### config.mk
export PLATFORM = ihp-sg13g2
export DESIGN_NAME = timer_ctrl
export DESIGN_NICKNAME = d
export VERILOG_FILES = /design/src/rtl/timer_ctrl_pkg.sv /design/src/rtl/timer_ctrl_btn_press.sv /design/src/rtl/timer_ctrl.sv
export SDC_FILE = /design/constraint.sdc
export NUM_CORES = 1
export LEC_CHECK = 0
export BUFFER_PORTS_ARGS = -buffer_cell sg13g2_buf_4
export CAP_MARGIN = 20
export CORE_ASPECT_RATIO = 1.2
export CORE_MARGIN = 20
export CORE_UTILIZATION = 50
export CTS_BUF_LIST = sg13g2_buf_4 sg13g2_buf_8
export DETAILED_ROUTE_END_ITERATION = 8
export MAX_ROUTING_LAYER = Metal4
export PLACE_DENSITY_LB_ADDON = 0.2
export SYNTH_ARGS = -nofsm -noshare
export SYNTH_HDL_FRONTEND = slang
export SYNTH_SLANG_ARGS = --single-unit
### constraint.sdc
create_clock -name MCLK -period 1.9 [get_ports MCLK]
set_input_delay 0 -clock MCLK [delete_from_list [all_inputs] [get_ports MCLK]]
set_output_delay 0 -clock MCLK [all_outputs]
set_load 0.05 [all_outputs]
### src/rtl/timer_ctrl_pkg.sv
`default_nettype none
// +------------------------------------------------------------------+
// | timer_ctrl_pkg                                                   |
// | State encodings, strobe bit positions and cycle-count helpers.   |
// | Rev 1.0 - initial release                                        |
// +------------------------------------------------------------------+
package timer_ctrl_pkg;

  typedef enum logic [1:0] {
    ST_IDLE    = 2'd0,
    ST_RUN     = 2'd1,
    ST_EXPIRED = 2'd2
  } state_t;

  localparam int STB_CLR     = 0;
  localparam int STB_INC_SEC = 1;
  localparam int STB_INC_MIN = 2;
  localparam int STB_DEC_SEC = 3;
  localparam int STB_W       = 4;

  function automatic int ms_to_cycles(input int clk_hz, input int ms);
    return int'((longint'(clk_hz) * longint'(ms)) / 1000);
  endfunction

  function automatic int hz_to_cycles(input int clk_hz, input int hz);
    return clk_hz / hz;
  endfunction

  // Bits needed to hold 0 .. n-1
  function automatic int cnt_width(input int n);
    return (n <= 2) ? 1 : $clog2(n);
  endfunction

endpackage
`default_nettype wire

### src/rtl/timer_ctrl_btn_press.sv
`default_nettype none
// +------------------------------------------------------------------+
// | timer_ctrl_btn_press                                             |
// | Button press edge detect with optional hold-to-repeat timer      |
// | (repeat built when REPEAT_EN=1, driven by AUTO_REPEAT_EN).       |
// | Rev 1.0 - initial release                                        |
// +------------------------------------------------------------------+
module timer_ctrl_btn_press
  import timer_ctrl_pkg::*;
#(
  parameter bit REPEAT_EN  = 1'b0,
  parameter int DELAY_CYC  = 500,
  parameter int PERIOD_CYC = 125
) (
  input  logic clk,
  input  logic rst_n,
  input  logic btn_n,
  input  logic rpt_cancel,
  output logic press,
  output logic rpt
);

  logic r_btn_prev;

  always_ff @(posedge clk or negedge rst_n) begin
    if (!rst_n) r_btn_prev <= 1'b1;
    else        r_btn_prev <= btn_n;
  end

  assign press = r_btn_prev & ~btn_n;

  generate
    if (REPEAT_EN) begin : g_rpt
      localparam int CW = cnt_width((DELAY_CYC > PERIOD_CYC) ? DELAY_CYC : PERIOD_CYC);
      localparam logic [CW-1:0] C_DELAY_LAST  = CW'(DELAY_CYC - 1);
      localparam logic [CW-1:0] C_PERIOD_LAST = CW'(PERIOD_CYC - 1);

      logic [CW-1:0] r_cnt;
      logic          r_armed;
      logic          r_repeating;
      logic          w_fire;

      // A cancelled hold stays disarmed until the button is released and pressed again
      assign w_fire = r_armed & ~btn_n & ~rpt_cancel &
                      (r_repeating ? (r_cnt == C_PERIOD_LAST) : (r_cnt == C_DELAY_LAST));
      assign rpt = w_fire;

      always_ff @(posedge clk or negedge rst_n) begin
        if (!rst_n) begin
          r_cnt       <= '0;
          r_armed     <= 1'b0;
          r_repeating <= 1'b0;
        end else if (rpt_cancel || btn_n) begin
          r_cnt       <= '0;
          r_armed     <= 1'b0;
          r_repeating <= 1'b0;
        end else if (press) begin
          r_cnt       <= '0;
          r_armed     <= 1'b1;
          r_repeating <= 1'b0;
        end else if (r_armed) begin
          if (w_fire) begin
            r_cnt       <= '0;
            r_repeating <= 1'b1;
          end else begin
            r_cnt <= r_cnt + CW'(1);
          end
        end
      end
    end else begin : g_no_rpt
      logic w_unused;
      assign w_unused = ^{rpt_cancel, DELAY_CYC[0], PERIOD_CYC[0]};
      assign rpt      = 1'b0;
    end
  endgenerate

endmodule
`default_nettype wire

### src/rtl/timer_ctrl.sv
`default_nettype none
// +------------------------------------------------------------------+
// | timer_ctrl                                                       |
// | mm:ss countdown sequencer: button commands, run/pause, alarm.    |
// | Define AUTO_REPEAT_EN to build hold-to-repeat on SEC/MIN.        |
// | Rev 1.0 - initial release                                        |
// +------------------------------------------------------------------+
module timer_ctrl
  import timer_ctrl_pkg::*;
#(
  parameter int CLK_HZ          = 25175000,
  parameter int ALARM_SECS      = 10,
  parameter int BLINK_HZ        = 2,
  parameter int REPEAT_DELAY_MS = 500,
  parameter int REPEAT_RATE_HZ  = 8
) (
  input  logic       MCLK,
  input  logic       RESET_N,
  input  logic       BT_START_N,
  input  logic       BT_CLR_N,
  input  logic       BT_SEC_N,
  input  logic       BT_MIN_N,
  input  logic       TICK_1HZ,
  input  logic       CNT_ZERO,
  output logic       CNT_CLR,
  output logic       CNT_INC_SEC,
  output logic       CNT_INC_MIN,
  output logic       CNT_DEC_SEC,
  output logic       RUNNING,
  output logic       ALARM,
  output logic [1:0] STATE
);

`ifdef AUTO_REPEAT_EN
  localparam bit REPEAT_EN = 1'b1;
`else
  localparam bit REPEAT_EN = 1'b0;
`endif

  localparam int DELAY_CYC  = ms_to_cycles(CLK_HZ, REPEAT_DELAY_MS);
  localparam int PERIOD_CYC = hz_to_cycles(CLK_HZ, REPEAT_RATE_HZ);
  localparam int BLINK_HALF = hz_to_cycles(CLK_HZ, 2 * BLINK_HZ);
  localparam int BW         = cnt_width(BLINK_HALF);
  localparam int AW         = cnt_width(ALARM_SECS);
  localparam logic [BW-1:0] C_BLINK_LAST = BW'(BLINK_HALF - 1);
  localparam logic [AW-1:0] C_ALARM_LAST = AW'(ALARM_SECS - 1);

  state_t           r_state;
  logic [STB_W-1:0] r_strobe;
  logic             r_running;
  logic             r_alarm;
  logic [BW-1:0]    r_blink_cnt;
  logic [AW-1:0]    r_alarm_cnt;

  logic w_press_start, w_press_clr, w_press_sec, w_press_min;
  logic w_rpt_start, w_rpt_clr, w_rpt_sec, w_rpt_min;
  logic w_act_sec, w_act_min, w_press_any;
  logic w_cancel_sec, w_cancel_min;
  logic w_unused_rpt;

  // A repeat is cancelled by leaving IDLE or by any higher-priority press
  assign w_cancel_sec = (r_state != ST_IDLE) | w_press_clr | w_press_start;
  assign w_cancel_min = w_cancel_sec | w_press_sec | w_rpt_sec;

  timer_ctrl_btn_press #(.REPEAT_EN(1'b0), .DELAY_CYC(DELAY_CYC), .PERIOD_CYC(PERIOD_CYC)) u_btn_start (
    .clk(MCLK), .rst_n(RESET_N), .btn_n(BT_START_N), .rpt_cancel(1'b1),
    .press(w_press_start), .rpt(w_rpt_start)
  );

  timer_ctrl_btn_press #(.REPEAT_EN(1'b0), .DELAY_CYC(DELAY_CYC), .PERIOD_CYC(PERIOD_CYC)) u_btn_clr (
    .clk(MCLK), .rst_n(RESET_N), .btn_n(BT_CLR_N), .rpt_cancel(1'b1),
    .press(w_press_clr), .rpt(w_rpt_clr)
  );

  timer_ctrl_btn_press #(.REPEAT_EN(REPEAT_EN), .DELAY_CYC(DELAY_CYC), .PERIOD_CYC(PERIOD_CYC)) u_btn_sec (
    .clk(MCLK), .rst_n(RESET_N), .btn_n(BT_SEC_N), .rpt_cancel(w_cancel_sec),
    .press(w_press_sec), .rpt(w_rpt_sec)
  );

  timer_ctrl_btn_press #(.REPEAT_EN(REPEAT_EN), .DELAY_CYC(DELAY_CYC), .PERIOD_CYC(PERIOD_CYC)) u_btn_min (
    .clk(MCLK), .rst_n(RESET_N), .btn_n(BT_MIN_N), .rpt_cancel(w_cancel_min),
    .press(w_press_min), .rpt(w_rpt_min)
  );

  assign w_unused_rpt = w_rpt_start | w_rpt_clr;
  assign w_act_sec    = w_press_sec | w_rpt_sec;
  assign w_act_min    = w_press_min | w_rpt_min;
  assign w_press_any  = w_press_start | w_press_clr | w_press_sec | w_press_min;

  always_ff @(posedge MCLK or negedge RESET_N) begin
    if (!RESET_N) begin
      r_state     <= ST_IDLE;
      r_strobe    <= '0;
      r_running   <= 1'b0;
      r_alarm     <= 1'b0;
      r_blink_cnt <= '0;
      r_alarm_cnt <= '0;
    end else begin
      r_strobe <= '0;
      case (r_state)
        ST_IDLE: begin
          r_running   <= 1'b0;
          r_alarm     <= 1'b0;
          r_blink_cnt <= '0;
          r_alarm_cnt <= '0;
          if (w_press_clr) begin
            r_strobe[STB_CLR] <= 1'b1;
          end else if (w_press_start) begin
            if (!CNT_ZERO) begin
              r_state   <= ST_RUN;
              r_running <= 1'b1;
            end
          end else if (w_act_sec) begin
            r_strobe[STB_INC_SEC] <= 1'b1;
          end else if (w_act_min) begin
            r_strobe[STB_INC_MIN] <= 1'b1;
          end
        end

        ST_RUN: begin
          if (w_press_start) begin
            r_state   <= ST_IDLE;
            r_running <= 1'b0;
          end else if (CNT_ZERO) begin
            r_state     <= ST_EXPIRED;
            r_running   <= 1'b0;
            r_alarm     <= 1'b1;
            r_blink_cnt <= '0;
            r_alarm_cnt <= '0;
          end else if (TICK_1HZ) begin
            r_strobe[STB_DEC_SEC] <= 1'b1;
          end
        end

        ST_EXPIRED: begin
          if (w_press_any || (TICK_1HZ && (r_alarm_cnt == C_ALARM_LAST))) begin
            r_state <= ST_IDLE;
            r_alarm <= 1'b0;
          end else begin
            if (TICK_1HZ) r_alarm_cnt <= r_alarm_cnt + AW'(1);
            if (r_blink_cnt == C_BLINK_LAST) begin
              r_blink_cnt <= '0;
              r_alarm     <= ~r_alarm;
            end else begin
              r_blink_cnt <= r_blink_cnt + BW'(1);
            end
          end
        end

        default: begin
          r_state   <= ST_IDLE;
          r_running <= 1'b0;
          r_alarm   <= 1'b0;
        end
      endcase
    end
  end

  assign CNT_CLR     = r_strobe[STB_CLR];
  assign CNT_INC_SEC = r_strobe[STB_INC_SEC];
  assign CNT_INC_MIN = r_strobe[STB_INC_MIN];
  assign CNT_DEC_SEC = r_strobe[STB_DEC_SEC];
  assign RUNNING     = r_running;
  assign ALARM       = r_alarm;
  assign STATE       = r_state;

endmodule
`default_nettype wire

==> results of run 1 <==
==> how the worst min path moves through the flow <==
stage | depth (start not counted) | endpoint | slack (ns)
after global placement | 2 | u_btn_sec.r_btn_prev | 0.13
after global routing | 3 | u_btn_sec.r_btn_prev | 0.24
after detailed placement | 2 | u_btn_clr.r_btn_prev | 0.13
after floorplan | 1 | u_btn_clr.r_btn_prev | 0.05
final | 1 | r_strobe[0] | 0.26
after CTS | 3 | u_btn_start.r_btn_prev | 0.26
==> stage by stage <==
step,worst slack (ns),cell area [µm²],utilization,hold WS [ns]
6_report,0.401,4410,0.607,0.259
3_3_place_gp,0.463,4160,0.572,0.127
5_1_grt,0.294,4410,0.607,0.243
3_5_place_dp,0.445,4160,0.572,0.132
2_1_floorplan,0.455,3880,-,0.0508
4_1_cts,0.435,4410,0.607,0.255
==> cells in the mapped netlist <==
| master | number |
|---|---|
| sg13g2_dfrbpq_1 | 39 |
| sg13g2_nand3_1 | 38 |
| sg13g2_nand4_1 | 22 |
| sg13g2_inv_1 | 21 |
| sg13g2_o21ai_1 | 17 |
| sg13g2_a21oi_1 | 14 |
| sg13g2_buf_1 | 13 |
| sg13g2_nand2_1 | 13 |
| sg13g2_nor4_1 | 11 |
| sg13g2_nor2_1 | 9 |
| sg13g2_nor3_1 | 7 |
| sg13g2_a22oi_1 | 6 |
| sg13g2_and2_1 | 5 |
| sg13g2_nand2b_1 | 5 |
| sg13g2_or4_1 | 5 |
| sg13g2_or3_1 | 4 |
| sg13g2_a21o_1 | 3 |
| sg13g2_and3_1 | 3 |
| sg13g2_and4_1 | 3 |
| sg13g2_nand3b_1 | 3 |
| sg13g2_nor2b_1 | 2 |
| sg13g2_xnor2_1 | 2 |
| sg13g2_mux2_1 | 1 |
| sg13g2_nor4_2 | 1 |
| sg13g2_or2_1 | 1 |
| sg13g2_or3_2 | 1 |
==> what timing repair did <==
action,CTS,global route
hold buffers,7,0
endpoints found under the hold margin,16,0
setup buffers,0,0
==> state kept, by name, indices dropped and copies added, names as in the netlist, 2 cells and up <==
name and flops:
STATE 2, r_alarm_cnt 4, r_blink_cnt 23, r_strobe 4
==> cells in the final DEF, fill, tap and decap left out, types with 2 or more instances in the layout <==
master and count:
sg13g2_nor2_1 9, sg13g2_inv_1 22, sg13g2_buf_2 2, sg13g2_nor2b_1 2, sg13g2_nor3_1 7, sg13g2_nand3b_1 3
sg13g2_or4_1 5, sg13g2_buf_1 20, sg13g2_buf_4 24, sg13g2_and2_1 5, sg13g2_and3_1 3, sg13g2_nand2b_1 5
sg13g2_o21ai_1 17, sg13g2_nor4_1 11, sg13g2_a21oi_1 14, sg13g2_or3_1 4, sg13g2_and4_1 3, sg13g2_dlygate4sd3_1 7
sg13g2_nand2_1 13, sg13g2_a22oi_1 6, sg13g2_dfrbpq_1 39, sg13g2_nand3_1 38, sg13g2_xnor2_1 2, sg13g2_nand4_1 22
sg13g2_a21o_1 3
==> layout make-up <==
type / count / area, µm² / share of cell area
inverters: 21 / 114 / 0.0259
clock buffers: 9 / 131 / 0.0296
clock inverters: 1 / 5.44 / 0.00123
multi-input cells: 176 / 1760 / 0.398
flip-flops and latches: 39 / 1910 / 0.433
repair buffers: 44 / 495 / 0.112
==> logic make-up (layout without fill, tap and decap cells) <==
| family | after synthesis | after routing | share of synthesized area |
|---|---|---|---|
| and+or+nand+nor | 133 | 133 | 0.342 |
| AOI/OAI and AO/OA | 40 | 40 | 0.0992 |
| DFF | 39 | 39 | 0.493 |
| buffers and inverters | 34 | 75 | 0.0538 |
| xor gates and xnor gates | 2 | 2 | 0.00749 |
| muxes | 1 | 1 | 0.00468 |
==> power breakdown <==
group          switching (mW)  internal [mW]  total [mW]
clock network           0.176          0.175       0.351
logic                  0.0747         0.0429       0.118
registers             0.00580           1.12        1.13
==> metal layers <==
metal	share of wire	wire length, µm	vias up	track usage
Metal1	-	-	1028	-
Metal2	0.52	3530	844	0.156
Metal3	0.44	2950	40	0.0977
Metal4	0.040	272	0	0.000297
Metal5	0	0	-	-
==> worst max-delay path: stages, from the launching register on <==
cell and delay (ns):
sg13g2_dfrbpq_1 0.26, sg13g2_nand4_1 0.33, sg13g2_nor4_1 0.40, sg13g2_nand4_1 0.20
sg13g2_o21ai_1 0.12, sg13g2_a21oi_1 0.07
==> insert_results.sql, run 1 <==
INSERT INTO impl_metrics (metric_group, metric, value, unit) VALUES
('logic_synthesis', 'postSynthRegisterBits', '39', ''),
('sta', 'finalSetupTns', '0', 'ns'),
('placement', 'place.detailed.instances', '273', ''),
('clock_tree', 'cts_resized', '0', ''),
('layout', 'finish.cell_count_without_fillers', '290', ''),
('sta', 'setup_viol_count_final', '0', ''),
('global_routing', 'grt_pass1_vias', '1970', ''),
('floorplanning', 'n_tap_cell', '0', ''),
('drt', 'drt-vias-per-instance', '6.59', ''),
('worst_setup_path', 'ff2ff_path_depth', '5', ''),
('sta', 'slew_headroom', '0.851', ''),
('drt', 'routed_wire_length', '6.75', 'mm'),
('clock_tree', 'clkLatencyLatePin', '0.22', 'ns'),
('worst_setup_path', 'timing.critical_path.arrival', '1.60', 'ns'),
('placement', 'globalplace.congestion', '0.607', ''),
('pwr', 'pwr_density_cell', '362', 'mW/mm²'),
('clock_tree', 'cts_sinks', '39', ''),
('floorplanning', 'effective_utilization_at_floorplan', '0.533', ''),
('placement', 'placement.io_buffers', '15', ''),
('global_routing', 'globalRoute.totalOverflow', '0', ''),
('worst_hold_path', 'hp-start', 'u_btn_clr.r_btn_prev', ''),
('sta', 'timing.final.crit_share', '0.789', ''),
('layout', 'fillerInstances', '394', ''),
('drt', 'drt-initial-drc-count', '130', ''),
('worst_setup_path', 'timing.critical_path.to', 'r_blink_cnt[14]', ''),
('logic_synthesis', 'postSynthNetCount', '257', ''),
('global_routing', 'grt_max_degree', '9', ''),
('global_routing', 'all_layer_gr_usage', '0.0860', ''),
('drt', 'ant_nets', '0', ''),
('logic_synthesis', 'ys_top_cells_by_area', 'sg13g2_dfrbpq_1 49%, sg13g2_nand3_1 8.9%, sg13g2_nand4_1 6.2%, sg13g2_o21ai_1 4.0%, sg13g2_a21oi_1 3.3%', ''),
('logic_synthesis', 'synth.top_cell.area_share', '0.493', ''),
('layout', 'drive_gt1_frac', '0.0966', ''),
('worst_hold_path', 'min-delay-path-class', 'reg2reg', ''),
('sta', 'timing.fmax', '667', 'MHz'),
('layout', 'area_growth_syn_to_layout', '13.9', '%'),
('clock_tree', 'cts_root_buffer', 'sg13g2_buf_4', ''),
('status', 'outcome', 'finished, final reports clean', ''),
('logic_synthesis', 'yosys_warnings', '1', ''),
('clock_tree', 'worst_setup_hold_path_clk_slew', '0.04', 'ns'),
('worst_setup_path', 'worstReg2RegStart', 'r_blink_cnt[0]', ''),
('logic_synthesis', 'post-synth-top-area-cell', 'sg13g2_dfrbpq_1', ''),
('clock_tree', 'ctsLongestPathBuffers', '2', ''),
('clock_tree', 'cts_tree', 'built', ''),
('placement', 'dpl.hpwl', '5.10', 'mm'),
('floorplanning', 'fp-row-count', '24', ''),
('logic_synthesis', 'syn-mean-instance-area', '15.6', 'µm²'),
('floorplanning', 'chip_width', '120', 'µm'),
('logic_synthesis', 'syn-instance-count', '249', ''),
('logic_synthesis', 'netlist_area', '0.00388', 'mm²'),
('pwr', 'p_leak', '197', 'nW'),
('floorplanning', 'fp.dieArea', '0.0164', 'mm²'),
('global_routing', 'wire_length_of_the_first_global_routing_pass', '11.1', 'mm'),
('floorplanning', 'io_pins', '16', ''),
('sta', 'period_minus_slack', '1.50', 'ns'),
('sta', 'worstMarginPinSlew', '0.373', 'ns'),
('pwr', 'total_power', '1.60', 'mW'),
('drt', 'route.detailed.wl_per_inst', '23.3', 'µm'),
('layout', 'finish.net_count', '299', ''),
('logic_synthesis', 'seq_area_frac_synth', '0.493', ''),
('clock_tree', 'numCtsBuffers', '9', ''),
('sta', 'report.final.hold_viol_count', '0', ''),
('drt', 'drc_violations_left', '0', ''),
('job', 'number_of_maximum_capacitance_constraint_violations', '0', ''),
('pwr', 'worst_voltage_drop_across_the_vdd_grid', '4870', 'µV'),
('floorplanning', 'core_area', '0.00727', 'mm²'),
('layout', 'number_of_diodes_added_for_antenna_fixing', '0', ''),
('drt', 'number_of_iterations_in_the_first_detailed_routing_pass', '4', ''),
('worst_setup_path', 'critPathKind', 'reg2reg', ''),
('worst_setup_path', 'timing.critical_path.from_type', 'flip-flop', ''),
('clock_tree', 'number_of_h_tree_levels', '3', ''),
('worst_setup_path', 'reg2reg_to', 'r_blink_cnt[14]', '');
Power figures use the tool's default switching activity.
==> run 2, diff against run 1 <==
- clock period: 1.9 -> 1.5 ns (I/O delays scaled with it)
==> run 2 against run 1 <==
Non-clock buffer count up 11. Maximum frequency is 9.6% higher. Global-route usage increased by 0.24 points. Flip-flop and latch count is the same. Hold slack gained 0.0043 ns. Routed wire length rose by 5.5%. Total power rose by 27%. Die area unchanged. Combinational power rose by 31%. Design area is 2.7% higher. Utilization rose by 1.6 points. Register-to-register slack worse by 0.27 ns. Largest cell class unchanged.
==> insert_results.sql, run 2 (same netlist as run 1, synthesis figures left out) <==
INSERT INTO impl_metrics (metric_group, metric, value, unit) VALUES
('worst_setup_path', 'reg2reg_to', 'r_blink_cnt[9]', ''),
('drt', 'routed_wire_length', '7.12', 'mm'),
('worst_setup_path', 'timing.critical_path.from_type', 'flip-flop', ''),
('clock_tree', 'cts_sinks', '39', ''),
('clock_tree', 'cts_tree', 'built', ''),
('placement', 'dpl.hpwl', '5.20', 'mm'),
('sta', 'setup_viol_count_final', '0', ''),
('floorplanning', 'io_pins', '16', ''),
('sta', 'slew_headroom', '0.878', ''),
('worst_hold_path', 'min-delay-path-class', 'reg2reg', ''),
('worst_setup_path', 'crit_family', 'simple AND/OR/NAND/NOR gates', ''),
('pwr', 'power.switching_fraction', '0.162', ''),
('worst_hold_path', 'worstHoldEndpoint', 'r_strobe[2]', ''),
('global_routing', 'grt_max_degree', '9', ''),
('clock_tree', 'worst_setup_hold_path_clk_slew', '0.04', 'ns'),
('layout', 'number_of_diodes_added_for_antenna_fixing', '0', ''),
('clock_tree', 'number_of_h_tree_levels', '3', ''),
('placement', 'postPlaceCellArea', '0.00427', 'mm²'),
('pwr', 'p_leak', '191', 'nW'),
('drt', 'ant_nets', '0', ''),
('sta', 'number_of_max_fanout_violations_in_the_final_report', '0', ''),
('drt', 'drc_violations_left', '0', ''),
('floorplanning', 'effective_utilization_at_floorplan', '0.533', ''),
('global_routing', 'initial_antenna_violation_count', '0', ''),
('worst_setup_path', 'endpoint_kind', 'flip-flop', ''),
('floorplanning', 'n_tap_cell', '0', ''),
('floorplanning', 'fp.dieArea', '0.0164', 'mm²'),
('worst_setup_path', 'crit_top_cell', 'sg13g2_nand4_1', ''),
('layout', 'fillerInstances', '383', ''),
('pwr', 'combPwrFrac', '0.077', ''),
('pwr', 'netSwitchingPower', '0.328', 'mW'),
('floorplanning', 'floorplan.die.height', '136', 'µm'),
('drt', 'route.detailed.wl_per_inst', '23.6', 'µm'),
('layout', 'area_growth_syn_to_layout', '16.9', '%'),
('clock_tree', 'numCtsBuffers', '9', ''),
('layout', 'layout_common_cells', '39 x sg13g2_dfrbpq_1, 38 x sg13g2_nand3_1, 27 x sg13g2_buf_1, 25 x sg13g2_buf_4', ''),
('job', 'number_of_maximum_capacitance_constraint_violations', '0', ''),
('layout', 'final_common_cell', 'sg13g2_dfrbpq_1', ''),
('layout', 'largest_reg_flops', '23', ''),
('clock_tree', 'ctsLongestPathBuffers', '2', ''),
('global_routing', 'globalRoute.totalOverflow', '0', ''),
('worst_setup_path', 'ff2ff_path_depth', '6', ''),
('layout', 'finish.net_count', '310', ''),
('sta', 'worstMarginPinSlew', '0.305', 'ns'),
('worst_setup_path', 'worst-path-max-fanout', '5', ''),
('layout', 'final_area', '0.00453', 'mm²'),
('floorplanning', 'chip_width', '120', 'µm'),
('worst_hold_path', 'hp-start', 'u_btn_min.r_btn_prev', ''),
('sta', 'report.final.hold_viol_count', '0', ''),
('clock_tree', 'clkLatencyLatePin', '0.22', 'ns'),
('placement', 'preCtsSetupSlack', '0.145', 'ns'),
('worst_setup_path', 'worst-path-buf-inv', '1', ''),
('status', 'outcome', 'finished, final reports clean', ''),
('sta', 'finalSetupTns', '0', 'ns'),
('pwr', 'pwr_density_cell', '447', 'mW/mm²'),
('worst_setup_path', 'worst_path_required_time', '1.59', 'ns'),
('pwr', 'power.share.clock', '0.219', ''),
('pwr', 'seq_power_share', '0.704', ''),
('floorplanning', 'fp-row-count', '24', ''),
('layout', 'drive_gt1_frac', '0.110', ''),
('drt', 'drt-initial-drc-count', '210', ''),
('global_routing', 'all_layer_gr_usage', '0.0884', ''),
('pwr', 'worst_voltage_drop_across_the_vdd_grid', '4430', 'µV'),
('sta', 'unrepaired_setup_endpoints_after_global_routing', 'yes', ''),
('worst_setup_path', 'crit_chain', 'nand4_1 > buf_1 > nor3_1 > nand4_1 > or3_1 > a21oi_1', ''),
('sta', 'timing.final.crit_share', '0.912', ''),
('layout', 'layout_top_registers', 'r_blink_cnt (23), r_alarm_cnt (4), r_strobe (4)', ''),
('sta', 'finClkSkew', '0.00643', 'ns'),
('layout', 'largest-register', 'r_blink_cnt', ''),
('sta', 'period_minus_slack', '1.37', 'ns'),
('sta', 'final_count_of_pins_violating_max_slew', '0', ''),
('clock_tree', 'cts.repair_timing.setup_buffer_count', '0', ''),
('worst_setup_path', 'worstReg2RegStart', 'r_blink_cnt[3]', ''),
('worst_setup_path', 'rrSetupSlack', '0.13', 'ns'),
('sta', 'setup_slack_of_the_critical_path_after_layout', '0.132', 'ns'),
('sta', 'timing.fmax', '731', 'MHz'),
('worst_setup_path', 'critPathKind', 'reg2reg', ''),
('pwr', 'cellInternalPower', '1.70', 'mW'),
('worst_hold_path', 'min_delay_path_depth', '1', ''),
('floorplanning', 'core_area', '0.00727', 'mm²'),
('global_routing', 'wire_length_of_the_first_global_routing_pass', '11.6', 'mm'),
('worst_setup_path', 'timing.critical_path.arrival', '1.46', 'ns'),
('placement', 'globalplace.congestion', '0.610', ''),
('worst_setup_path', 'slowest_stage', 'sg13g2_nand4_1', ''),
('drt', 'via_count', '2056', ''),
('placement', 'placement.io_buffers', '15', ''),
('worst_setup_path', 'max_stage_delay', '0.25', 'ns'),
('clock_tree', 'cts_root_buffer', 'sg13g2_buf_4', ''),
('global_routing', 'grt_pass1_vias', '1953', ''),
('drt', 'drt-vias-per-instance', '6.83', ''),
('drt', 'number_of_iterations_in_the_first_detailed_routing_pass', '4', '');
[run 2: cell types whose count changed in the layout (fill, tap and decap cells not counted)]
cell / change
sg13g2_buf_1: +7
sg13g2_buf_8: +1
sg13g2_nor4_1: -1
sg13g2_buf_2: +2
sg13g2_buf_4: +1
sg13g2_nor4_2: +1
[run 2: final cells by class]
cell class	instances	area, µm²	area share
Timing Repair Buffer	55	602	0.133
Clock inverter	1	5.44	0.00120
Multi-Input combinational cell	176	1770	0.390
Sequential cell	39	1910	0.422
Clock buffer	9	131	0.0288
Inverter	21	114	0.0252
[run 2: per-stage QoR]
stage                     instances  hold WS, ns  utilization  power (mW)
after floorplan                 249       0.0508            -        1.52
after global placement          284        0.128        0.587        1.59
after detailed placement        284        0.130        0.587        1.59
after CTS                       301        0.257        0.622        2.04
after global routing            301        0.261        0.623        2.08
final                           301        0.263        0.623        2.03
[run 2: metal layers]
metal	track usage	routed length, µm	vias to the layer above
Metal1	-	-	1058
Metal2	0.168	3820	939
Metal3	0.0944	3070	59
Metal4	0.000297	229	0
Metal5	-	0	-
[run 2: timing repair]
item	4_1_cts	5_1_grt
resized for setup	0	1
hold buffers	7	0
setup endpoints to repair	0	1
hold endpoints to repair	17	0
[run 2: power by group through the flow]
| stage | logic [mW] | registers, mW | clock network [mW] |
|---|---|---|---|
| 3_3_place_gp | 0.143 | 1.44 | 0 |
| 4_1_cts | 0.156 | 1.43 | 0.456 |
| 6_report | 0.155 | 1.43 | 0.445 |
| 5_1_grt | 0.168 | 1.43 | 0.490 |
| 3_5_place_dp | 0.144 | 1.44 | 0 |
| 2_1_floorplan | 0.0558 | 1.46 | 0 |
[run 2: how the worst max path moves through the flow]
stage | start | end | slack (ns) | cells after the start
floorplan | STATE[1] | r_blink_cnt[16] | 0.06 | 7
finish | r_blink_cnt[3] | r_blink_cnt[9] | 0.13 | 6
CTS | r_blink_cnt[3] | r_blink_cnt[14] | 0.1 | 5
global route | r_blink_cnt[6] | r_blink_cnt[22] | -0.003 | 5
global placement | r_blink_cnt[3] | r_blink_cnt[14] | 0.17 | 5
detailed placement | r_blink_cnt[3] | r_blink_cnt[14] | 0.15 | 5
